## src/rtl/utap_pkg.sv

```systemverilog
// Shared UTAP framing definitions, used by utap_host and by the debug unit's receiver.
// Optional build macro: UTAP_HOST_PARITY_EN (adds an even-parity bit after data bit 7).
package utap_pkg;

    localparam int   UTAP_DATA_BITS = 8;
    localparam logic UTAP_IDLE_LVL  = 1'b1;
    localparam logic UTAP_START_LVL = 1'b0;

    typedef enum logic [3:0] {
        IDLE,
        TX_START,
        TX_DATA,
        TX_PAR,
        TX_STOP,
        RX_WAIT,
        RX_START,
        RX_DATA,
        RX_PAR,
        RX_STOP
    } utap_state_t;

    // Even parity: the parity bit makes the total count of ones even.
    function automatic logic even_parity(input logic [UTAP_DATA_BITS-1:0] d);
        return ^d;
    endfunction

endpackage

```

## src/rtl/utap_bit_timer.sv

```systemverilog
// Bit-period timer for the UTAP host: reloads on load_i or at end of bit, flags end-of-bit
// and mid-bit. bit_tick_o lands CLKS_PER_BIT cycles after a load, mid_tick_o floor(CLKS_PER_BIT/2).
module utap_bit_timer
    import utap_pkg::*;
#(
    parameter int CLKS_PER_BIT = 4
) (
    input  logic clk,
    input  logic reset,
    input  logic load_i,
    output logic bit_tick_o,
    output logic mid_tick_o
);

    localparam int            TW     = $clog2(CLKS_PER_BIT + 1);
    localparam logic [TW-1:0] RELOAD = TW'(CLKS_PER_BIT - 1);
    localparam logic [TW-1:0] MID    = TW'(CLKS_PER_BIT - CLKS_PER_BIT / 2);

    logic [TW-1:0] cnt_q, cnt_d;

    // NOTE: next-state logic is combinational with a default first, so no latch can be inferred.
    always_comb begin
        cnt_d = cnt_q - TW'(1);
        if (load_i || cnt_q == '0) begin
            cnt_d = RELOAD;
        end
    end

    // NOTE: sequential state is updated with <= only, so every flop samples pre-edge values.
    always_ff @(posedge clk) begin
        if (reset) begin
            cnt_q <= RELOAD;
        end else begin
            cnt_q <= cnt_d;
        end
    end

    assign bit_tick_o = (cnt_q == '0);
    assign mid_tick_o = (cnt_q == MID);

endmodule

```

## src/rtl/utap_host.sv

```systemverilog
// Host-side UTAP driver: serializes command bytes onto utap_rx and deserializes replies from utap_out.
// Optional build macro: UTAP_HOST_PARITY_EN (11-bit frames with even parity in both directions).
module utap_host
    import utap_pkg::*;
#(
    parameter int CLKS_PER_BIT = 4,
    parameter int RSP_TIMEOUT  = 256
) (
    input  logic       clk,
    input  logic       reset,
    input  logic       cmd_valid,
    output logic       cmd_ready,
    input  logic [2:0] cmd_sel,
    input  logic [7:0] cmd_data,
    input  logic       cmd_rsp,
    output logic       rsp_valid,
    output logic [7:0] rsp_data,
    output logic       rsp_err,
    output logic       busy,
    output logic [2:0] utap_sel,
    output logic       utap_rx,
    input  logic       utap_out
);

    localparam int                MAX_CNT = (CLKS_PER_BIT > RSP_TIMEOUT) ? CLKS_PER_BIT : RSP_TIMEOUT;
    localparam int                CNT_W   = $clog2(MAX_CNT + 1);
    localparam logic [CNT_W-1:0]  TO_LAST = CNT_W'(RSP_TIMEOUT - 1);
    localparam logic [3:0]        LAST_BIT = 4'(UTAP_DATA_BITS - 1);

    utap_state_t               state_q;
    logic                      utap_rx_q, cmd_ready_q, rsp_valid_q, rsp_err_q, rsp_req_q;
    logic [2:0]                utap_sel_q;
    logic [UTAP_DATA_BITS-1:0] rsp_data_q, tx_shift_q, rx_shift_q;
    logic [3:0]                bit_cnt_q;
    logic [CNT_W-1:0]          to_cnt_q;
    logic                      sync1_q, sync2_q;
`ifdef UTAP_HOST_PARITY_EN
    logic                      tx_par_q, par_err_q;
`endif

    logic accept, timer_load, bit_tick, mid_tick;

    assign accept = cmd_valid && cmd_ready_q;

    // The timer auto-reloads on bit_tick, so only transitions off the bit grid need an explicit restart.
    assign timer_load = accept
                     || (state_q == RX_WAIT  && sync2_q == UTAP_START_LVL)
                     || (state_q == RX_START && mid_tick);

    utap_bit_timer #(.CLKS_PER_BIT(CLKS_PER_BIT)) u_timer (
        .clk        (clk),
        .reset      (reset),
        .load_i     (timer_load),
        .bit_tick_o (bit_tick),
        .mid_tick_o (mid_tick)
    );

    always_ff @(posedge clk) begin
        if (reset) begin
            sync1_q <= UTAP_IDLE_LVL;
            sync2_q <= UTAP_IDLE_LVL;
        end else begin
            sync1_q <= utap_out;
            sync2_q <= sync1_q;
        end
    end

    always_ff @(posedge clk) begin
        if (reset) begin
            state_q     <= IDLE;
            utap_rx_q   <= UTAP_IDLE_LVL;
            utap_sel_q  <= '0;
            cmd_ready_q <= 1'b1;
            rsp_valid_q <= 1'b0;
            rsp_data_q  <= '0;
            rsp_err_q   <= 1'b0;
            rsp_req_q   <= 1'b0;
            tx_shift_q  <= '0;
            rx_shift_q  <= '0;
            bit_cnt_q   <= '0;
            to_cnt_q    <= '0;
`ifdef UTAP_HOST_PARITY_EN
            tx_par_q    <= 1'b0;
            par_err_q   <= 1'b0;
`endif
        end else begin
            rsp_valid_q <= 1'b0;
            case (state_q)
                IDLE: if (accept) begin
                    state_q     <= TX_START;
                    cmd_ready_q <= 1'b0;
                    utap_sel_q  <= cmd_sel;
                    tx_shift_q  <= cmd_data;
                    rsp_req_q   <= cmd_rsp;
                    utap_rx_q   <= UTAP_START_LVL;
                    bit_cnt_q   <= '0;
`ifdef UTAP_HOST_PARITY_EN
                    tx_par_q    <= even_parity(cmd_data);
`endif
                end
                TX_START: if (bit_tick) begin
                    state_q    <= TX_DATA;
                    utap_rx_q  <= tx_shift_q[0];
                    tx_shift_q <= tx_shift_q >> 1;
                end
                TX_DATA: if (bit_tick) begin
                    if (bit_cnt_q == LAST_BIT) begin
`ifdef UTAP_HOST_PARITY_EN
                        state_q   <= TX_PAR;
                        utap_rx_q <= tx_par_q;
`else
                        state_q   <= TX_STOP;
                        utap_rx_q <= UTAP_IDLE_LVL;
`endif
                    end else begin
                        bit_cnt_q  <= bit_cnt_q + 4'd1;
                        utap_rx_q  <= tx_shift_q[0];
                        tx_shift_q <= tx_shift_q >> 1;
                    end
                end
`ifdef UTAP_HOST_PARITY_EN
                TX_PAR: if (bit_tick) begin
                    state_q   <= TX_STOP;
                    utap_rx_q <= UTAP_IDLE_LVL;
                end
`endif
                TX_STOP: if (bit_tick) begin
                    to_cnt_q  <= '0;
                    bit_cnt_q <= '0;
                    if (rsp_req_q) begin
                        state_q <= RX_WAIT;
                    end else begin
                        state_q     <= IDLE;
                        cmd_ready_q <= 1'b1;
                    end
                end
                RX_WAIT: begin
                    if (to_cnt_q >= TO_LAST) begin
                        state_q     <= IDLE;
                        cmd_ready_q <= 1'b1;
                        rsp_valid_q <= 1'b1;
                        rsp_err_q   <= 1'b1;
                        rsp_data_q  <= '0;
                    end else begin
                        to_cnt_q <= to_cnt_q + CNT_W'(1);
                        if (sync2_q == UTAP_START_LVL) state_q <= RX_START;
                    end
                end
                // A glitch returns to RX_WAIT without clearing the timeout count.
                RX_START: begin
                    if (to_cnt_q != '1) to_cnt_q <= to_cnt_q + CNT_W'(1);
                    if (mid_tick) state_q <= (sync2_q == UTAP_START_LVL) ? RX_DATA : RX_WAIT;
                end
                RX_DATA: if (bit_tick) begin
                    rx_shift_q <= {sync2_q, rx_shift_q[UTAP_DATA_BITS-1:1]};
                    if (bit_cnt_q == LAST_BIT) begin
`ifdef UTAP_HOST_PARITY_EN
                        state_q <= RX_PAR;
`else
                        state_q <= RX_STOP;
`endif
                    end else begin
                        bit_cnt_q <= bit_cnt_q + 4'd1;
                    end
                end
`ifdef UTAP_HOST_PARITY_EN
                RX_PAR: if (bit_tick) begin
                    par_err_q <= (sync2_q != even_parity(rx_shift_q));
                    state_q   <= RX_STOP;
                end
`endif
                RX_STOP: if (bit_tick) begin
                    state_q     <= IDLE;
                    cmd_ready_q <= 1'b1;
                    rsp_valid_q <= 1'b1;
                    rsp_data_q  <= rx_shift_q;
`ifdef UTAP_HOST_PARITY_EN
                    rsp_err_q   <= (sync2_q != UTAP_IDLE_LVL) | par_err_q;
`else
                    rsp_err_q   <= (sync2_q != UTAP_IDLE_LVL);
`endif
                end
                default: begin
                    state_q     <= IDLE;
                    cmd_ready_q <= 1'b1;
                    utap_rx_q   <= UTAP_IDLE_LVL;
                end
            endcase
        end
    end

    assign cmd_ready = cmd_ready_q;
    assign busy      = ~cmd_ready_q;
    assign rsp_valid = rsp_valid_q;
    assign rsp_data  = rsp_data_q;
    assign rsp_err   = rsp_err_q;
    assign utap_sel  = utap_sel_q;
    assign utap_rx   = utap_rx_q;

endmodule

```

## config.mk

```make
export PLATFORM = asap7
export DESIGN_NAME = utap_host
export DESIGN_NICKNAME = d
export VERILOG_FILES = /design/src/rtl/utap_pkg.sv /design/src/rtl/utap_bit_timer.sv /design/src/rtl/utap_host.sv
export SDC_FILE = /design/constraint.sdc
export NUM_CORES = 1
export LEC_CHECK = 0
export BUFFER_PORTS_ARGS = -buffer_cell BUFx4_ASAP7_75t_R
export CAP_MARGIN = 20
export CELL_PAD_IN_SITES_DETAIL_PLACEMENT = 0
export CELL_PAD_IN_SITES_GLOBAL_PLACEMENT = 2
export CORE_MARGIN = 1
export CORE_UTILIZATION = 42
export CORNER = BC
export DETAILED_ROUTE_END_ITERATION = 16
export PLACE_DENSITY = 0.92
export SYNTH_ARGS = -nofsm -noshare
export SYNTH_HDL_FRONTEND = slang
export SYNTH_SLANG_ARGS = --single-unit
```

## constraint.sdc

```tcl
# times in ps, capacitances in fF
create_clock -name clk -period 340 [get_ports clk]
set_input_delay 17 -clock clk [delete_from_list [all_inputs] [get_ports clk]]
set_output_delay 17 -clock clk [all_outputs]
set_load 5 [all_outputs]
```

======== Word-level counts from Yosys, hierarchy flattened ========
Index checks and enable logic that the tools add are counted.
word-level totals
  flip-flop bits (word level) ............. 54
  input bits .............................. 16
  output and inout bits ................... 16
  word-level logic and storage cells ...... 120
operators by class
  add/subtract/negate cells ............... 3
  order comparisons ....................... 1
  equality and inequality tests ........... 27
  multiplexer cells ....................... 45
  bitwise logic cells ..................... 4
  reductions and logical operators ........ 25
operators with widths
  kind                                                                                  number
  4-bit two-way mux                                                                     14
  8-bit two-way mux                                                                     6
  4-bit one-hot mux with 8 select lines                                                 1
  9-bit two-way mux                                                                     3
  9-bit one-hot mux with 3 select lines                                                 1
  2-bit != test (second input constant)                                                 13
  8-bit one-hot mux with 3 select lines                                                 1
  4-bit by 3-bit equality test with 1-bit output (second input constant)                5
  8-bit one-hot mux with 2 select lines                                                 1
  4-bit one-hot mux with 3 select lines                                                 1
  1-bit two-way mux                                                                     11
  10-bit AND reduction                                                                  1
  5-bit AND reduction                                                                   2
  9-bit by 1-bit adder with 9-bit output (second input constant)                        1
  9-bit by 8-bit greater-or-equal comparator with 1-bit output (second input constant)  1
  9-bit != test (second input constant)                                                 1
  3-bit nonzero test                                                                    3
  4-bit AND reduction                                                                   2
  2-bit by 1-bit != test with 1-bit output (second input constant)                      3
  6-bit AND reduction                                                                   1
  1-bit one-hot mux with 5 select lines                                                 1
  5-bit OR reduction                                                                    1
  4-bit by 1-bit adder with 4-bit output (second input constant)                        1
  4-bit by 1-bit equality test with 1-bit output (second input constant)                1
  19 further kinds                                                                      29

======== Logic depth before layout (Yosys ltp) ========
Gate-level depths: netlist (run 1).
  depth in word-level cells ............... 6
  depth in mapped cells ................... 8
  gate-level depth less buffers ........... 5

======== By module ========
A second synthesis (run 1) with hierarchy kept.
second synthesis, totals
  cells, all modules ...................... 339
  area total of the unflattened synthesis .. 45.213 µm²
modules (own cells, without submodules)
  module          instances  cells an instance  area an instance (µm²)  sequential area each (µm²)
  utap_host       1          328                43.550                  14.872
  utap_bit_timer  1          11                 1.662                   0.875

======== Worst setup path before layout (run 1) ========
No wires, ideal clock.
  path type ............................... register to register
  start ................................... register state_q[1]
  end ..................................... register state_q[0]
  setup time .............................. 15.2 ps
  arrival ................................. 192.8 ps
  required time ........................... 324.8 ps
  slack ................................... 132.0 ps
  cell stages (with the launch flop) ...... 7
  buffers on the path ..................... 2
  period minus slack after synthesis ...... 208.0 ps
  path through ............................ DFFHQNx1 BUFx2 AND4x1 BUFx3 AND4x1 OA31x2 AO21x1
on the way
  word-level cells in the longest chain between the ends .. 3
  elaborated cells on any way between the ends .. 20
  those cells by class .................... eq/ne (17); mux (1); reduce/logical (2)
ends and longest elaborated chain
  element                                                                                     line              text
  start, declared                                                                             utap_host.sv:30   utap_state_t state_q;
  start signal, assigned                                                                      utap_host.sv:152  if (mid_tick) state_q <= (sync2_q == UTAP_START_LVL) ? RX_DATA : RX_WAIT;
  4-bit by 3-bit equality test with 1-bit output, or another cell as far along                utap_host.sv:88   case (state_q)
  3-bit by 2-bit != test with 1-bit output (no source line) or 2-bit != test (tied branches)  -
  10-bit AND reduction (no source line)                                                       -
Several ways; a longest one is shown, not always the timed one.
A chain may end at the register's enable or synchronous reset.

======== Worst setup path in the final report (run 1) ========
  start ................................... register state_q[0]
  end ..................................... register rsp_data_q[2], in the netlist rsp_data[2]
on the way
  word-level cells in the longest chain between the ends .. 3
  elaborated cells on any way between the ends .. 7
  those cells by class .................... eq/ne (4); mux (1); reduce/logical (2)
ends and longest elaborated chain
  element                                                                                  line              text
  4-bit by 3-bit equality test with 1-bit output or 4-bit equality test (tied branches)    utap_host.sv:88
  2-bit by 1-bit != test with 1-bit output (no source line), or another cell as far along  -
  3-bit AND reduction (no source line)                                                     -
  end signal, assigned                                                                     utap_host.sv:176  rsp_data_q <= rx_shift_q;
  end, declared                                                                            utap_host.sv:33   logic [UTAP_DATA_BITS-1:0] rsp_data_q, tx_shift_q, rx_shift_q;
Several ways; a longest one is shown, not always the timed one.

==> flow_summary.toml, run 1 <==
[layout]
n_antenna_cell = 0
stdcell_count = 436
layout-drive-gt1-share_pct = 31.8
multi_input_area_um2 = 23.8
area_growth_pct = 11.4
final_area_um2 = 48.3
nFillCells = 524
layout.area.seq_um2 = 15.7
final_nets = 377

[clocking]
root_buffer = "BUFx2"
htreeDepth = 2
path_clk_slew_ps = 42
cts.path.max_buffers = 2
cts_sinks = 54
cts_buffers = 5
cts_tree = "built"
post-cts-setup-buffer-count = 0
clk_latency_ps = 47
hold_buffers = 8
cts_resized = 0

[route]
first_pass_iters = 3
via_count = 3038
ant_nets = 0
avgRoutedWirePerCell_um = 1.78
drtIter0Drc = 87
drc = 0
via_per_inst = 6.97
drt-total-wl_um = 777

[worst_setup_path]
endpoint_kind = "flop"
critPathKind = "flop to flop"
worstSetupPathDepth = 5
path_buf_inv = 1
crit_chain = "INVx1, AND4x1, NAND3x1, AO21x1, OAI22x1"
crit_path_top_delay_cell = "DFFHQNx1"
critPathMaxStageDelay_ps = 81
cp.arrival_ps = 304
r2r_start = "state_q[0]"
reg2reg_slack_ps = 70
critPathLaunchType = "flop"
critical_path.max_fanout = 18
reg2regPathDepth = 5
worstPathRequired_ps = 374
critPathLaunch = "state_q[0]"
crit_family = "flip-flops"

[sta]
rsz0062_at_grt = "false"
skew_ps = 5.21
whs_ps = 3.03
min_period_over_period_pct = 79.4
finalHoldViolCount = 0
tns_ps = 0
finalCriticalPeriod_ps = 270
max_freq_mhz = 3700
setup_viol = 0
relSlewSlack_pct = 52.9
tightest_slew_ps = 151
final_max_slew_viol_count = 0

[outcome]
status = "complete, no violations"

[placement]
dpl.hpwl_um = 553
dp_cells = 420
numPortBuffers = 31
placedInstanceArea_um2 = 46.8
gp_congestion = 0.593

[synth]
async_flop_share_pct = 0
ys.warnings.count = 1
ys_ff_latch = 54
ys_types = 36
seq_area_frac_synth_pct = 36.3
yosysMostFrequentCell = "DFFHQNx1"
synth.area.top_cells = "DFFHQNx1 (36%), OA211x2 (7.8%), NAND2x1 (5.8%), INVx1 (4.4%), OR4x1 (4.2%)"
syn_area_per_cell_um2 = 0.129
synthesis.nets = 352
synth.largest_area_cell = "DFFHQNx1"
syn-instance-count = 336
netlist_area_um2 = 43.4
synth_top_cells_by_count = "DFFHQNx1 (54), INVx1 (44), NAND2x1 (29), OA211x2 (29), OR4x1 (18)"
synth_top_area_share_pct = 36.3
ys.flop_type = "DFFHQNx1"

[grt]
grt_pass1_vias = 2777
grt_overflow = 0
use_m2_pct = 15.3
grt_pass1_wl_um = 1270
grt_max_degree = 34
grt_busiest_layer = "M2"
grt_usage_pct = 6.39
globalRoutem4Util_pct = 1.99
gr-usage-m3_pct = 12.5

[min_path]
hp-start = "cmd_data[5]"
hp-class = "input pin to flop"
hold_depth = 4

[die]
die_h_um = 12.2
initial_core_util_pct = 43.0
core_area_um2 = 101
rows = 37
ios = 32
die_area_um2 = 148
die-width_um = 12.2

[pwr]
p_leak_uw = 0.0291
ir_worst_vdd_mv = 6.12
powerDensity_mw_per_mm2 = 17400

[job]
maxCapViolCount = 0
[cell usage in the layout, fill, tap and decap left out, drive strengths merged, types with 2 or more instances in the layout]
master	netlist	final
INV	44	46
AOI21	4	4
NOR2	9	9
DFFHQN	54	54
OA211	29	29
NOR3	3	3
AND2	11	11
NAND2	29	29
AO31	3	3
OA22	2	2
OR3	13	13
AO32	7	7
NAND3	2	2
AO21	17	17
OAI22	8	8
BUF	21	44
OAI21	4	4
XNOR2	2	2
AND5	2	2
AND4	8	8
AND3	14	14
OR5	2	2
OR2	4	4
OA21	11	11
AOI211	9	9
OR4	18	18
[stage by stage]
step                utilization [%]  setup slack [ps]  total power, uW
floorplan                         -               132              693
global placement               46.4              83.9              722
detailed placement             46.4              80.6              723
CTS                            47.9              71.6              842
global route                   47.9              59.7              868
finish                         47.9              70.1              840
[registers in the layout, summed over array words and instances, names as in the netlist]
signal and count:
sync2_q 1, cmd_ready 1, utap_sel 3, tx_shift_q 8, rsp_data 8, utap_rx 1, to_cnt_q 9, rsp_err 1
bit_cnt_q 4, sync1_q 1, u_timer.cnt_q 3, rx_shift_q 8, rsp_valid 1, state_q 4, rsp_req_q 1
[kinds of logic after synthesis]
kind of cell | synth area share [%]
buffers and inverters | 8.80
flip-flops | 36.3
AO/OA/AOI/OAI | 28.6
XOR/XNOR | 1.11
AND/OR/NAND/NOR | 25.2
[final timing paths]
path                         to
setup / recovery    rsp_data[2]
hold / removal    tx_shift_q[5]
setup reg to reg    rsp_data[2]
hold reg to reg         sync2_q
[power by group]
part	internal, uW	leakage [uW]	switching [uW]
Combinational	184	0.0199	195
Clock	31.0	0.000513	92.4
Sequential	299	0.00867	39.1
Total	514	0.0291	326
[metal layers]
layer	share of wire (%)	wire (um)
M6	0	0
M7	0	0
M3	48	370
M5	1.5	12
M2	42	328
M4	8.4	65
[worst min-delay path, stage by stage]
cell and delay [ps]:
BUFx4 16, NAND2x1 8, OA211x2 17, AOI211x1 7
[final cells by class]
| cell class | count | share of cell area (%) |
|---|---|---|
| flip-flops and latches | 54 | 32.6 |
| clock buffers | 5 | 0.754 |
| inverters | 44 | 3.98 |
| multi-input cells | 217 | 49.3 |
| clock inverters | 3 | 1.18 |
| repair buffers | 39 | 7.75 |
| well taps | 74 | 4.46 |
Power figures use the tool's default switching activity.
==> run 2: changes to the inputs <==
- CORE_UTILIZATION: 42 -> 39
- PLACE_DENSITY: 0.92 -> 0.87
- clock period: 340 -> 260 ps (I/O delays scaled with it)
==> run 2 against run 1 <==
Power grew 33%. Largest cell class unchanged. Cell count is 4.8% higher. Core utilization down 1.7 points. Clock skew up 0.91 ps. Sequential share of layout area down 0.88 points. Worst setup slack lost 49 ps. Sequential power up 29%. Critical path type unchanged. Count of clock-buffer cells in the layout unchanged. Combinational power grew 38%. Routed wire length rose by 7.1%.
==> flow_summary.toml, run 2 (synthesis results as in run 1) <==
[grt]
grt_max_degree = 24
globalRoutem4Util_pct = 1.64
gr-usage-m3_pct = 11.8
grt_usage_pct = 6.41
use_m2_pct = 16.2
grt_pass1_wl_um = 1370
grt_overflow = 0
grt_pass1_vias = 2844
grt_busiest_layer = "M2"

[worst_setup_path]
critPathKind = "flop to flop"
endpoint_kind = "flop"
critical_path.max_fanout = 13
critPathLaunchType = "flop"
worstPathRequired_ps = 292
critPathMaxStageDelay_ps = 72
crit_path_top_delay_cell = "DFFHQNx1"
crit_family = "flip-flops"
cp.arrival_ps = 271
crit_chain = "INVx1, AND4x1, NAND3x1, AO21x1, OAI22x1"
path_buf_inv = 1

[pwr]
ir_worst_vdd_mv = 8.93
p_leak_uw = 0.0303
power.total_uw = 1120
powerDensity_mw_per_mm2 = 22400

[route]
ant_nets = 0
drt-m2-wl_um = 377
wl_m3_um = 381
first_pass_iters = 4
drc = 0
avgRoutedWirePerCell_um = 1.82
via_count = 3159
via_per_inst = 6.91
drtIter0Drc = 70
m4_length_um = 50
drt-total-wl_um = 832

[sta]
worst_slack_ps = 21.4
tns_ps = 0
finalHoldViolCount = 0
finalCriticalPeriod_ps = 239
setup_viol = 0
final_max_slew_viol_count = 0
skew_ps = 6.11
max_freq_mhz = 4190
tightest_slew_ps = 82.4
rsz0062_at_grt = "false"
min_period_over_period_pct = 91.8
relSlewSlack_pct = 74.3

[layout]
largest_reg_flops = 9
stdcell_count = 457
layout-drive-gt1-share_pct = 35.2
multi_input_area_um2 = 23.8
max_flop_register = "to_cnt_q"
final_nets = 396
final_cell_mix = "DFFHQNx1 (54), INVx1 (44), BUFx4 (31)"
nFillCells = 551
n_antenna_cell = 0
layout.area.seq_um2 = 15.7
area_growth_pct = 14.5
final_common_cell = "DFFHQNx1"
final_area_um2 = 49.7

[die]
rows = 38
die-width_um = 12.5
initial_core_util_pct = 40.4
die_area_um2 = 157
die_h_um = 12.5
ios = 32
core_area_um2 = 107

[placement]
dp_cells = 430
numPortBuffers = 31
placedInstanceArea_um2 = 47.6
gp_congestion = 0.559
dpl.hpwl_um = 604
preCtsSetupSlack_ps = 27.0

[clocking]
root_buffer = "BUFx2"
htreeDepth = 2
cts_tree = "built"
path_clk_slew_ps = 41
cts_sinks = 54
clk_latency_ps = 46
cts.path.max_buffers = 2
cts_buffers = 5
cts_resized = 0
post-cts-setup-buffer-count = 0
hold_buffers = 17

[outcome]
status = "complete, no violations"

[job]
maxCapViolCount = 0

[min_path]
hp-class = "input pin to flop"
## run 2: cell count changes in the layout (fill, tap and decap cells not counted)
| cell | previous run | this run |
|---|---|---|
| BUFx2 | 13 | 24 |
| BUFx3 | 0 | 8 |
| CKINVDCx6p67 | 1 | 0 |
| INVx5 | 1 | 2 |
| INVx6 | 1 | 0 |
| INVx8 | 0 | 1 |
## run 2: routing by layer
layer  part of all wire (%)  vias up
M2                       45     1693
M1                        -     1298
M5                      2.8        0
M7                        0        -
M6                        0        0
M4                      6.0       21
M3                       46      147
## run 2: through the flow
stage,hold slack [ps],util [%]
after CTS,0.155,46.1
after floorplan,17.6,-
after global placement,30.7,44.3
after global routing,1.38,46.2
final,2.95,46.2
after detailed placement,30.9,44.3
## run 2: power by group
part           internal [uW]  total [uW]  switching [uW]
clock network           40.2         157             117
logic                    254         523             268
registers                390         435            45.0
total                    685        1120             430
## run 2: cell type report
type | count | share of cell area, %
timing repair buffer | 58 | 10.6
inverter | 44 | 3.87
sequential | 54 | 31.7
tap | 76 | 4.46
clock inverter | 3 | 0.704
multi-input combinational | 217 | 48.0
clock buffer | 5 | 0.734
## run 2: tightest hold or removal path, cell delays in order
cell	delay (ps)
BUFx2	10
BUFx4	27
AOI21x1	9
## run 2: path summary, 6_finish.rpt
path,slack (ps),cells past startpoint,endpoint,startpoint
min,3,3,bit_cnt_q[2],reset
max reg2reg,21,5,rsp_data[5],state_q[2]
min reg2reg,33,1,sync2_q,sync1_q
max,21,5,rsp_data[5],state_q[2]
